$ cat src/rtl/des_key_schedule.sv
// des_key_schedule: iterative DES key schedule. A 64-bit key is reduced by
// PC-1 into C/D halves, then one subkey per clock is produced by rotating
// C/D and applying PC-2. All sixteen subkeys stay registered until the next
// accepted load. In decrypt mode the bank is filled in reverse order so the
// same encrypt datapath runs the inverse cipher.
// Optional feature: define DES_KEY_PARITY_CHECK_EN to reject keys whose bytes
// are not odd parity and to expose the parity_err output.
module des_key_schedule #(
  parameter int CLEAR_ON_LOAD = 1
) (
  input  logic        clk,
  input  logic        rst_n,
  input  logic [63:0] key_in,
  input  logic        decrypt,
  input  logic        key_load,
  output logic        busy,
  output logic        keys_valid,
  output logic [47:0] Key1,
  output logic [47:0] Key2,
  output logic [47:0] Key3,
  output logic [47:0] Key4,
  output logic [47:0] Key5,
  output logic [47:0] Key6,
  output logic [47:0] Key7,
  output logic [47:0] Key8,
  output logic [47:0] Key9,
  output logic [47:0] Key10,
  output logic [47:0] Key11,
  output logic [47:0] Key12,
  output logic [47:0] Key13,
  output logic [47:0] Key14,
  output logic [47:0] Key15,
  output logic [47:0] Key16
`ifdef DES_KEY_PARITY_CHECK_EN
  ,
  output logic        parity_err
`endif
);

  localparam logic [0:0] IDLE = 1'b0;
  localparam logic [0:0] GEN  = 1'b1;

  // Bit positions are DES-style: 1 = MSB of the source vector.
  localparam int PC1_TAB [56] = '{
    57, 49, 41, 33, 25, 17,  9,  1, 58, 50, 42, 34, 26, 18,
    10,  2, 59, 51, 43, 35, 27, 19, 11,  3, 60, 52, 44, 36,
    63, 55, 47, 39, 31, 23, 15,  7, 62, 54, 46, 38, 30, 22,
    14,  6, 61, 53, 45, 37, 29, 21, 13,  5, 28, 20, 12,  4
  };

  localparam int PC2_TAB [48] = '{
    14, 17, 11, 24,  1,  5,  3, 28, 15,  6, 21, 10,
    23, 19, 12,  4, 26,  8, 16,  7, 27, 20, 13,  2,
    41, 52, 31, 37, 47, 55, 30, 40, 51, 45, 33, 48,
    44, 49, 39, 56, 34, 53, 46, 42, 50, 36, 29, 32
  };

  function automatic logic [55:0] pc1(input logic [63:0] k);
    logic [55:0] r;
    r = '0;
    for (int i = 0; i < 56; i++) r[6'(55 - i)] = k[6'(64 - PC1_TAB[i])];
    return r;
  endfunction

  function automatic logic [47:0] pc2(input logic [55:0] cd);
    logic [47:0] r;
    r = '0;
    for (int i = 0; i < 48; i++) r[6'(47 - i)] = cd[6'(56 - PC2_TAB[i])];
    return r;
  endfunction

  function automatic logic [27:0] rotl(input logic [27:0] v, input logic two);
    return two ? {v[25:0], v[27:26]} : {v[26:0], v[27]};
  endfunction

  logic [0:0]  state;
  logic [3:0]  rnd;
  logic        mode;
  logic [27:0] c;
  logic [27:0] d;
  logic [47:0] sk [16];
  logic        single_shift;
  logic        load_ok;
  logic        load_bad;
  logic [27:0] c_nx;
  logic [27:0] d_nx;
  logic [3:0]  wr_idx;
  logic [55:0] pc1_key;

  // rnd is 4 bits, so round 16 is encoded as 0; wr_idx is the 0-based bank slot.
  assign single_shift = (rnd == 4'd1) || (rnd == 4'd2) || (rnd == 4'd9) || (rnd == 4'd0);
  assign c_nx         = rotl(c, !single_shift);
  assign d_nx         = rotl(d, !single_shift);
  assign wr_idx       = mode ? (4'd0 - rnd) : (rnd - 4'd1);
  assign pc1_key      = pc1(key_in);
  assign busy         = (state == GEN);

`ifdef DES_KEY_PARITY_CHECK_EN
  function automatic logic odd_parity(input logic [63:0] k);
    logic ok;
    ok = 1'b1;
    for (int i = 0; i < 8; i++) ok = ok & (^k[6'(i * 8) +: 8]);
    return ok;
  endfunction

  assign load_ok  = key_load && (state == IDLE) && odd_parity(key_in);
  assign load_bad = key_load && (state == IDLE) && !odd_parity(key_in);

  // Parity flag: set by a rejected load, cleared by a good load or reset.
  always_ff @(posedge clk) begin
    if (!rst_n)        parity_err <= 1'b0;
    else if (load_ok)  parity_err <= 1'b0;
    else if (load_bad) parity_err <= 1'b1;
  end
`else
  // Parity bits are simply dropped when checking is not built in.
  logic parity_unused;
  assign parity_unused = ^{key_in[56], key_in[48], key_in[40], key_in[32],
                           key_in[24], key_in[16], key_in[8],  key_in[0]};
  assign load_ok  = key_load && (state == IDLE);
  assign load_bad = 1'b0;
`endif

  // Control: accept loads in IDLE, count rounds in GEN, flag completion.
  always_ff @(posedge clk) begin
    if (!rst_n) begin
      state      <= IDLE;
      rnd        <= 4'd0;
      mode       <= 1'b0;
      keys_valid <= 1'b0;
    end else if (load_ok) begin
      state      <= GEN;
      rnd        <= 4'd1;
      mode       <= decrypt;
      keys_valid <= 1'b0;
    end else if (load_bad) begin
      keys_valid <= 1'b0;
    end else if (state == GEN) begin
      rnd <= rnd + 4'd1;
      if (rnd == 4'd0) begin
        state      <= IDLE;
        keys_valid <= 1'b1;
      end
    end
  end

  // C/D halves: PC-1 on load, rotated once per round.
  always_ff @(posedge clk) begin
    if (!rst_n) begin
      c <= '0;
      d <= '0;
    end else if (load_ok) begin
      c <= pc1_key[55:28];
      d <= pc1_key[27:0];
    end else if (state == GEN) begin
      c <= c_nx;
      d <= d_nx;
    end
  end

  // Subkey bank: optionally cleared on load, one slot written per round.
  always_ff @(posedge clk) begin
    if (!rst_n) begin
      for (int i = 0; i < 16; i++) sk[i] <= '0;
    end else if (load_ok) begin
      if (CLEAR_ON_LOAD != 0) begin
        for (int i = 0; i < 16; i++) sk[i] <= '0;
      end
    end else if (state == GEN) begin
      sk[wr_idx] <= pc2({c_nx, d_nx});
    end
  end

  assign Key1  = sk[0];
  assign Key2  = sk[1];
  assign Key3  = sk[2];
  assign Key4  = sk[3];
  assign Key5  = sk[4];
  assign Key6  = sk[5];
  assign Key7  = sk[6];
  assign Key8  = sk[7];
  assign Key9  = sk[8];
  assign Key10 = sk[9];
  assign Key11 = sk[10];
  assign Key12 = sk[11];
  assign Key13 = sk[12];
  assign Key14 = sk[13];
  assign Key15 = sk[14];
  assign Key16 = sk[15];

endmodule

$ cat config.mk
export PLATFORM = asap7
export DESIGN_NAME = des_key_schedule
export DESIGN_NICKNAME = d
export VERILOG_FILES = /design/src/rtl/des_key_schedule.sv
export SDC_FILE = /design/constraint.sdc
export NUM_CORES = 1
export LEC_CHECK = 0
export BUFFER_PORTS_ARGS = -buffer_cell BUFx2_ASAP7_75t_R
export CAP_MARGIN = 30
export CORE_AREA = 1 1 28 28.2
export CORNER = TC
export DETAILED_ROUTE_END_ITERATION = 12
export DIE_AREA = 0 0 29 29.2
export PLACE_DENSITY = 0.82
export SETUP_SLACK_MARGIN = 2.0
export SYNTH_ARGS = -nofsm -noshare
export SYNTH_HDL_FRONTEND = slang
export SYNTH_SLANG_ARGS = --single-unit
$ cat constraint.sdc
# times in ps, capacitances in fF
create_clock -name clk -period 805 [get_ports clk]
set_clock_uncertainty 5 [all_clocks]
set_input_delay 80.5 -clock clk [delete_from_list [all_inputs] [get_ports clk]]
set_output_delay 80.5 -clock clk [all_outputs]
set_load 2 [all_outputs]
Yosys cells after proc, flatten, opt, wreduce, memory -nomap -nowiden --
Memory sizes are Yosys's and may differ from the RTL's. Index checks and enable logic that the tools add are counted. W data, S select, Z words.
Storage, ports and cells: input port bits 68, word-level logic and storage cells 81, bits in registers 63, memories kept 1, memory bits (writable) 416
Memories:
- sk | depth 16, bits a word 26, read ports 16, clocked after Yosys merged registers in 0, write ports 16, RTL line 81 | logic [47:0] sk [16];
Operators by class: $add $sub $neg 3, bitwise logic cells 18, muxes and demuxes 39, reduce and logical (&&, ||, !) cells 9, equality and inequality tests 3
Operators with widths (number):
- $mux W26 | 17
- $mux W28 | 4
- $reduce_or A26 Y1 | 1
- $mux W4 | 5
- $or A1 B1 Y1 | 16
- $mux W1 | 13
- $add A4 B1 Y4 const B | 1
- $eq A4 B1 Y1 const B | 1
- $eq A4 B2 Y1 const B | 1
- $eq A4 B4 Y1 const B | 1
- $logic_not A4 Y1 | 1
- $sub A1 B4 Y4 const A | 1
- $sub A4 B1 Y4 const B | 1
- $logic_or A1 B1 Y1 | 3
- $not A1 Y1 | 2
- $reduce_and A2 Y1 | 1
- $reduce_bool A2 Y1 | 1
- $reduce_or A2 Y1 | 1
- $logic_and A1 B1 Y1 | 1

Longest topological paths before layout --
Gate-level depths: netlist of run 1.
depth in word-level cells 7, gate-level depth with buffers 9, gate-level depth less buffers 5

Least setup slack after synthesis of run 1 --
OpenSTA, ideal clock, no wires.
path kind input port to flip-flop, start input port rst_n, end memory sk[6][12] (netlist bit), stages on the path 9, data required time 782.8 ps, path slack 489.5 ps, arrival 293.3 ps, path through BUFx6f -> INVx3 -> OR3x1 -> BUFx6f -> OR4x1 -> BUFx6f -> NAND2x2 -> BUFx6f -> AO21x2
RTL lines:
- from (decl) | RTL line 12 | input logic rst_n,
- to (decl) | RTL line 81

==> summary.txt, run 1 <==
Drt
  – Final wirelength: 8940 um
  – M4 wire length: 1690 um
  – Routed len/inst: 2.77 um
  – Number of remaining DRC errors: 0
  – Vias/cell: 7.47
  – M3 Wirelength: 3990 um
  – Routed vias: 24.1k
  – Final antenna-violating net count: 0
  – DRT iter0 DRCs: 821
  – M2 Wirelength: 2920 um
  – TritonRoute pass-1 iters: 5

Worst setup path
  – CP dominant cell by count: BUFx3
  – CP top delay family: buffers and inverters
  – Crit Path Class: register to register
  – Worst setup SP type: register
  – Worst path bufs/invs: 3
  – Worst Path Arrival: 735 ps
  – CP cell instances: INVx1 -> AO21x1 -> BUFx3 -> NAND2x2 -> BUFx3 -> AOI21x1 -> AO21x2
  – Critical path fanouts, max: 55
  – CP max stage delay: 127 ps
  – Critical Path RT: 894 ps
  – Crit end category: register
  – Critical path's slowest cell: DFFHQNx1

Cells and area
  – P&R area growth vs syn: 8.73%
  – End-of-flow core utilization: 47.7%
  – Post-route insts no fill: 3228
  – Layout cell share with drive strength beyond 1: 22.1%
  – Layout Nets: 3027
  – ANT cells: 0
  – Post-route cell area: 347 um^2
  – Fillers: 3448

Floorplanning
  – I/O pin cnt: 838
  – Row Count: 100
  – Std-Cell Core Area: 728 um^2
  – Die Y: 29.2 um
  – Die Wd: 29 um
  – Initial Util: 43.9%
  – Die area: 847 um^2

Clock network
  – Clk buf depth: 3
  – Post-CTS sizing: 0
  – Root buffer cell: BUFx8
  – Post CTS Setup Buffer Count: 0
  – H-tree levels: 1
  – Clk Latency, worst-skew pair: 100 ps
  – Sink Count: 479
  – TritonCTS buffer count: 26
  – CTS Hold Bufs: 0
  – CTS tree: built
  – Clock-pin slew on the worst setup and hold paths: 19 ps

Timing
  – Setup WS post-layout: 159 ps
  – Worst rel slew slack: -16.3%
  – Worst Tran Pin Value: 372 ps
  – Fin crit period: 646 ps
  – Unrepaired setup endpoints after global routing: no
  – Setup TNS: 0 ps
  – FMAX: 1550 MHz
  – Final hold vios: 0
  – Crit share post-route: 80.2%
  – Slew Limit Fails: 113
  – # setup viols final: 0

Power and ir drop
  – Comb pwr share: 12.1%
  – Max rail drop VDD: 0.00283 V
  – Clock power frac: 36.6%
  – Pwr dens: 4070 nW/um^2
  – Switching Power: 0.000395 W
  – Lkg Pwr: 339 nW
  – Switching share of power: 27.9%
  – Int Power: 0.00102 W
  – Sequential cell fraction of total power: 51.3%

GRT
  – GRT overflow: 0
  – Vias in the first global route: 20.4k
  – GRT Overall Usage: 11.8%
  – Largest net degree at the start of global routing: 168
  – First-pass GRT wire length: 12500 um

Synthesis
  – Compound-Gate Fraction of Synth Area: 18.4%
  – Mapped Cells: 2677
  – Synth warnings: 1
  – Syn Std Cell Area: 319 um^2
  – Synth Area per Inst: 0.119 um^2
  – Synth unique cells: 37
  – Xor/xnor cell area share of the yosys netlist: 0.256%
  – Largest family of logic cells by synthesized area: buffers and inverters
  – Register area share after synthesis: 43.7%
  – Simple-Gate Fraction of Synth Area: 17.9%
  – Adder-Cell Fraction of Synth Area: 0%
  – FF+latch count, synth: 479

Job
  – Max Cap Violations: 0

Place
  – Gpl congestion: 0.569
  – Placed cell areas: 335 um^2
  – Post-DP HPWL: 6300 um
  – Port Buf Inserts: 437
  – Placed cells: 3176
  – Pre-CTS WS: 189 ps

Status
  – Failing checks: slew limit
  – Outcome: finished, violations left

Min path
  – Type of the worst min-delay path: input pin to register
-- power by group through the flow --
stage / Combinational (W) / Clock [W] / Sequential (W)
finish: 0.000171 / 0.000518 / 0.000726
global route: 0.000178 / 0.000537 / 0.000724
detailed placement: 0.000164 / 0 / 0.000751
floorplan: 0.000167 / 0 / 0.000748
global placement: 0.000155 / 0 / 0.000751
CTS: 0.000165 / 0.000518 / 0.000727
-- cell usage after synthesis (all sizes together) --
cell / n / area [um^2]
BUF: 574 / 43.7
DFFHQN: 479 / 140
INV: 440 / 19.3
AO21: 351 / 31.3
AND3: 265 / 23.2
OAI21: 104 / 12.1
OR3: 85 / 7.44
AND4: 79 / 8.06
NAND2: 58 / 5.31
OR4: 38 / 3.88
AOI21: 36 / 4.20
OA211: 35 / 4.08
AND2: 31 / 2.71
NAND3: 26 / 4.17
AO221: 24 / 3.50
OAI22: 17 / 2.48
OR5: 7 / 0.816
AND5: 5 / 0.583
NOR2: 5 / 0.554
OA21: 5 / 0.510
OR2: 4 / 0.350
XNOR2: 4 / 0.656
AO22: 1 / 0.131
AOI22: 1 / 0.146
OA22: 1 / 0.146
TIELO: 1 / 0.0437
XOR2: 1 / 0.160
-- worst paths after layout --
path              cells after the start  slack [ps]          to       start
hold / removal                        2           9        mode     decrypt
hold reg to reg                       1          50  keys_valid  keys_valid
setup / recovery                      7         159   sk[6][21]      rnd[0]
setup reg to reg                      7         159   sk[6][21]      rnd[0]
-- logic make-up (layout without fill, tap and decap cells) --
| group | after synthesis | count (layout) |
|---|---|---|
| buf+inv | 1014 | 963 |
| simple gates | 603 | 603 |
| compound gates | 575 | 575 |
| flops | 479 | 479 |
| xor+xnor | 5 | 5 |
| other cells | 1 | 352 |
-- metal layers --
metal | track usage (%) | up-vias
M6 | 0 | 0
M7 | 0 | -
M2 | 27.7 | 12400
M4 | 5.78 | 480
M3 | 22.2 | 2684
M1 | - | 8567
M5 | 2.44 | 6
-- layout make-up --
| type | count | area, um^2 | area share [%] |
|---|---|---|---|
| flip-flops and latches | 479 | 140 | 40.2 |
| multi-input cells | 1183 | 117 | 33.6 |
| repair buffers | 477 | 37.6 | 10.8 |
| inverters | 440 | 19.3 | 5.57 |
| tie cells | 352 | 15.4 | 4.43 |
| clock buffers | 36 | 9.68 | 2.79 |
| well taps | 251 | 7.32 | 2.11 |
| clock inverters | 10 | 1.63 | 0.470 |
-- cells in the final DEF, fill, tap and decap left out, types with 2 or more instances in the layout --
cell type  synthesis  layout
DFFHQNx1         479     478
BUFx2            508     439
INVx1            436     436
TIELOx1            1     352
AO21x1           310     308
AND3x1           265     265
OAI21x1          104     104
OR3x1             85      85
AND4x1            79      79
NAND2x1           54      54
AO21x2            41      43
OR4x1             38      38
AOI21x1           36      36
OA211x2           35      35
AND2x2            31      31
NAND3x1           26      26
AO221x1           24      24
BUFx16f            0      24
OAI22x1           17      17
BUFx10             0      15
BUFx3             48      15
BUFx6f            14      12
OR5x1              7       7
AND5x1             5       5
OA21x2             5       5
INVx3              1       5
NAND2x2            4       4
OR2x2              4       4
BUFx4f             4       4
XNOR2x2            3       3
NOR2x1             3       3
BUFx8              0       3
NOR2x2             2       2
INVx2              2       2
INVx5              0       2
-- per-stage QoR --
step	total power, W	hold slack, ps
floorplan	0.000915	47.0
global placement	0.000906	48.6
detailed placement	0.000916	49.3
CTS	0.00141	5.94
global route	0.00144	3.91
finish	0.00141	8.54
-- state kept, by name (all words and copies together), names as in the netlist --
register	flops
mode	1
rnd	4
sk	416
keys_valid	1
busy	1
c	28
d	28
-- worst register-to-register path: stages (launching register included) --
cell and delay (ps):
DFFHQNx1 127, INVx1 70, AO21x1 38, BUFx3 57, NAND2x2 138, BUFx3 75, AOI21x1 68, AO21x2 61
(Power assumes the default switching activity.)
==> run 2, diff against run 1 <==
- PLACE_DENSITY: 0.82 -> 0.84
- clock period: 805 -> 580 ps (I/O delays scaled with it)
==> summary.txt, run 2 (synthesis gave the netlist of run 1 again) <==
Floorplanning
  – Row Count: 100
  – I/O pin cnt: 838
  – Std-Cell Core Area: 728 um^2
  – Die Y: 29.2 um
  – Die Wd: 29 um
  – Die area: 847 um^2
  – Initial Util: 43.9%

Cells and area
  – Largest register by flop count: sk
  – End-of-flow core utilization: 47.9%
  – Area of the multi-input gates: 117 um^2
  – Flip-flop count of the largest register after layout: 416
  – Fillers: 3397
  – Flip-flop and latch area: 140 um^2
  – Layout Nets: 3035
  – Biggest regs: sk: 416 flops, c: 28 flops, d: 28 flops
  – ANT cells: 0
  – Layout cell share with drive strength beyond 1: 22.3%
  – Most frequent cells in the layout: DFFHQNx1 (478), BUFx2 (440), INVx1 (436), TIELOx1 (352), AO21x1 (308)
  – Commonest non-fill, non-tap cell in the layout: DFFHQNx1
  – P&R area growth vs syn: 9.08%

Worst setup path
  – Reg-to-Reg End: sk[6][17]
  – CP top delay family: buffers and inverters
  – Crit end category: register
  – Critical path fanouts, max: 61
  – Worst path bufs/invs: 2
  – WP depth: 5
  – R2R Setup Slk: 122 ps
  – CP dominant cell by count: BUFx3
  – Critical path's slowest cell: DFFHQNx2
  – Worst setup SP type: register
  – Worst Path Arrival: 544 ps
  – CP max stage delay: 89 ps
  – CP cell instances: BUFx3 -> NAND2x2 -> BUFx3 -> AOI21x1 -> AO21x2
  – Worst R2R Path Depth: 5
  – Crit Path Class: register to register
  – FF-to-FF Start: rnd[2]
  – Critical Path RT: 666 ps
  – Crit path from: rnd[2]

Min path
  – Type of the worst min-delay path: input pin to register
  – WHS Path Cells: 3
  – Hold_sp: key_load
  – WHS Endpoint: mode

Clock network
  – Post CTS Setup Buffer Count: 0
  – Clock-pin slew on the worst setup and hold paths: 17 ps
  – Root buffer cell: BUFx8
  – TritonCTS buffer count: 26
  – CTS Hold Bufs: 2
  – CTS tree: built
  – Clk buf depth: 3
  – H-tree levels: 1
  – Post-CTS sizing: 0
  – Clk Latency, worst-skew pair: 103 ps
  – Sink Count: 479

Drt
  – M4 wire length: 1600 um
  – Routed vias: 24.0k
  – TritonRoute pass-1 iters: 4
  – M3 Wirelength: 4050 um
  – Final wirelength: 8880 um
  – M2 Wirelength: 2920 um
  – Number of remaining DRC errors: 0
  – Final antenna-violating net count: 0
  – Routed len/inst: 2.74 um
  – DRT iter0 DRCs: 762
  – Vias/cell: 7.42

Place
  – Gpl congestion: 0.571
  – Post-DP HPWL: 6350 um
  – Port Buf Inserts: 437

Timing
  – FMAX: 2180 MHz
  – Worst rel slew slack: 25.2%
  – Slew Limit Fails: 0
  – # setup viols final: 0
  – Unrepaired setup endpoints after global routing: no
  – Fin crit period: 458 ps
  – Setup TNS: 0 ps
  – Crit share post-route: 79.0%
  – Worst Tran Pin Value: 239 ps
  – Final hold vios: 0

GRT
  – GRT Overall Usage: 11.8%
  – GRT overflow: 0
  – First-pass GRT wire length: 12500 um
  – Largest net degree at the start of global routing: 121
  – Vias in the first global route: 20.6k

Status
  – Outcome: complete, no violations

Power and ir drop
  – Max rail drop VDD: 0.00422 V
  – Overall power: 0.00200 W
  – Lkg Pwr: 342 nW
  – Pwr dens: 5740 nW/um^2

Job
  – Max Cap Violations: 0
[run 2: cell count changes in the layout (fill, tap and decap cells not counted)]
cell	delta
BUFx24	+2
BUFx2	+1
INVx3	-1
INVx5	-2
BUFx3	+3
INVx6	-1
BUFx6f	+6
BUFx10	-2
CKINVDCx10	-1
CKINVDCx6p67	-1
BUFx4f	+1
INVx8	+3
[run 2: worst reg2reg max path, stage by stage (launching register included)]
cell      delay [ps]
DFFHQNx2          89
BUFx3             71
NAND2x2          102
BUFx3             63
AOI21x1           63
AO21x2            61
[run 2: stage by stage]
stage / setup slack [ps] / cells / hold slack [ps] / cell area, um^2
global route: 112 / 3236 / 13.4 / 348
finish: 122 / 3236 / 14.7 / 348
global placement: 134 / 3166 / 49.0 / 333
detailed placement: 138 / 3183 / 49.4 / 335
CTS: 137 / 3231 / 9.25 / 347
floorplan: 281 / 3028 / 47.0 / 335
[run 2: per-layer routing]
metal	vias up	GRT usage, %	share of wire (%)
M1	8583	-	-
M2	12400	27.6	33
M3	2555	22.8	46
M4	472	5.30	18
M5	8	2.28	3.5
M6	0	0	0.011
M7	-	0	0
[run 2: worst max-delay path by stage]
| stage | endpoint | slack [ps] |
|---|---|---|
| global placement | d[9] | 134 |
| global route | c[1] | 112 |
| detailed placement | d[27] | 138 |
| finish | sk[6][17] | 122 |
| CTS | d[27] | 137 |
| floorplan | sk[7][12] | 281 |
[run 2: where the power goes]
part,internal (W),switching [W]
clock,0.000400,0.000356
sequential,0.000993,0.0000122
combinational,0.0000602,0.000176
[run 2: final cells by class]
cell class | count | share of cell area, %
multi-input cells | 1183 | 33.5
flip-flops and latches | 479 | 40.1
repair buffers | 485 | 11.0
inverters | 440 | 5.55
well taps | 251 | 2.10
clock buffers | 39 | 3.10
tie cells | 352 | 4.42
clock inverters | 7 | 0.280
==> run 3, diff against run 2 <==
- clock period: 580 -> 367 ps (I/O delays scaled with it)
==> summary.txt, run 3 (synthesis gave the netlist of run 1 again) <==
Status
  – Outcome: complete, no violations

Worst setup path
  – Crit path from: rnd[0]
  – Worst Path Arrival: 429 ps
  – Crit Path Class: register to register
  – Critical path fanouts, max: 39
  – R2R Setup Slk: 16 ps
  – Worst R2R Path Depth: 7
  – Crit end category: register
  – Critical Path RT: 445 ps
  – Reg-to-Reg End: sk[14][0]
  – Worst setup SP type: register
  – FF-to-FF Start: rnd[0]

Cells and area
  – Layout Nets: 3102
  – Most frequent cells in the layout: DFFHQNx1 (478), BUFx2 (461), INVx1 (436), TIELOx1 (352), AO21x1 (308)
  – Largest register by flop count: sk
  – P&R area growth vs syn: 10.6%
  – Flip-flop count of the largest register after layout: 416
  – Commonest non-fill, non-tap cell in the layout: DFFHQNx1
  – End-of-flow core utilization: 48.6%
  – ANT cells: 0
  – Layout cell share with drive strength beyond 1: 24.0%
  – Biggest regs: sk: 416 flops, c: 28 flops, d: 28 flops

Power and ir drop
  – Max rail drop VDD: 0.00627 V
  – Lkg Pwr: 349 nW
  – Pwr dens: 8840 nW/um^2

Floorplanning
  – Std-Cell Core Area: 728 um^2
  – Initial Util: 43.9%
  – Die Wd: 29 um
  – Row Count: 100
  – I/O pin cnt: 838
  – Die area: 847 um^2
  – Die Y: 29.2 um

Drt
  – Number of remaining DRC errors: 0
  – Routed len/inst: 2.70 um
  – DRT iter0 DRCs: 816
  – M2 Wirelength: 2900 um
  – Vias/cell: 7.39
  – Routed vias: 24.4k
  – M4 wire length: 1680 um
  – TritonRoute pass-1 iters: 6
  – Final antenna-violating net count: 0
  – Final wirelength: 8940 um
  – M3 Wirelength: 4020 um

Place
  – Gpl congestion: 0.591
  – Port Buf Inserts: 437
  – Post-DP HPWL: 6250 um

Timing
  – Final hold vios: 0
  – # setup viols final: 0
  – Fin crit period: 351 ps
  – Worst rel slew slack: 47.5%
  – Worst Tran Pin Value: 168 ps
  – Crit share post-route: 95.6%
  – Setup TNS: 0 ps
  – Unrepaired setup endpoints after global routing: no
  – Slew Limit Fails: 0
  – Worst hold slack: 3.57 ps
  – FMAX: 2850 MHz

Clock network
  – Root buffer cell: BUFx8
  – CTS tree: built
  – Clock-pin slew on the worst setup and hold paths: 18 ps
  – H-tree levels: 1
  – Clk Latency, worst-skew pair: 101 ps
  – Sink Count: 479
  – Post CTS Setup Buffer Count: 0
  – TritonCTS buffer count: 26
  – Clk buf depth: 3

GRT
  – Largest net degree at the start of global routing: 99
  – GRT Overall Usage: 11.9%
  – GRT overflow: 0
  – Vias in the first global route: 20.8k
  – First-pass GRT wire length: 12600 um

Min path
  – Type of the worst min-delay path: input pin to register
  – WHS Path Cells: 5
  – WHS Endpoint: d[16]
  – Hold_sp: key_in[26]

Job
  – Max Cap Violations: 0
## run 3: worst max-delay path by stage
stage	end	slack (ps)
after floorplan	sk[7][24]	68
after global placement	sk[15][23]	20
after detailed placement	sk[9][0]	21
after CTS	sk[14][0]	22
after global routing	sk[13][0]	6
final	sk[14][0]	16
## run 3: where the power goes
part	switching, W	internal, W	leakage (nW)
Combinational	0.000282	0.000102	227
Clock	0.000583	0.000571	16.7
Sequential	0.0000165	0.00157	105
## run 3: worst max-delay path, stage by stage (launching register included)
cell	delay, ps
DFFHQNx1	68
AND2x2	34
AO21x1	33
BUFx3	51
AND3x1	37
AOI21x1	29
BUFx3	41
AO21x1	25
## run 3: cell type report
| class | count | area [um^2] |
|---|---|---|
| clock buffers | 36 | 9.59 |
| flip-flops and latches | 479 | 140 |
| tie cells | 352 | 15.4 |
| well taps | 251 | 7.32 |
| inverters | 440 | 19.3 |
| repair buffers | 552 | 43.4 |
| fillers | 3326 | 374 |
| clock inverters | 12 | 2.01 |
| multi-input cells | 1183 | 117 |
## run 3: through the flow
stage	power (W)	instances	setup WS, ps	instance area [um^2]
2_1_floorplan	0.00201	3028	68.2	335
3_3_place_gp	0.00202	3237	20.0	340
3_5_place_dp	0.00202	3237	21.0	340
4_1_cts	0.00312	3304	21.6	353
5_1_grt	0.00318	3305	6.12	353
6_report	0.00312	3305	16.0	353
## run 3: metal layers
metal  vias up  part of all wire, %  track usage, %
M5          10                  3.7            2.40
M1        8719                    -               -
M7           -                    0               0
M4         466                   19            5.30
M6           0                 0.10           0.110
M3        2705                   45            22.8
M2       12500                   32            27.9
## run 3: what timing repair did
item	CTS	global route
hold endpoints to repair	15	1
resized for setup	0	0
hold buffers	19	1
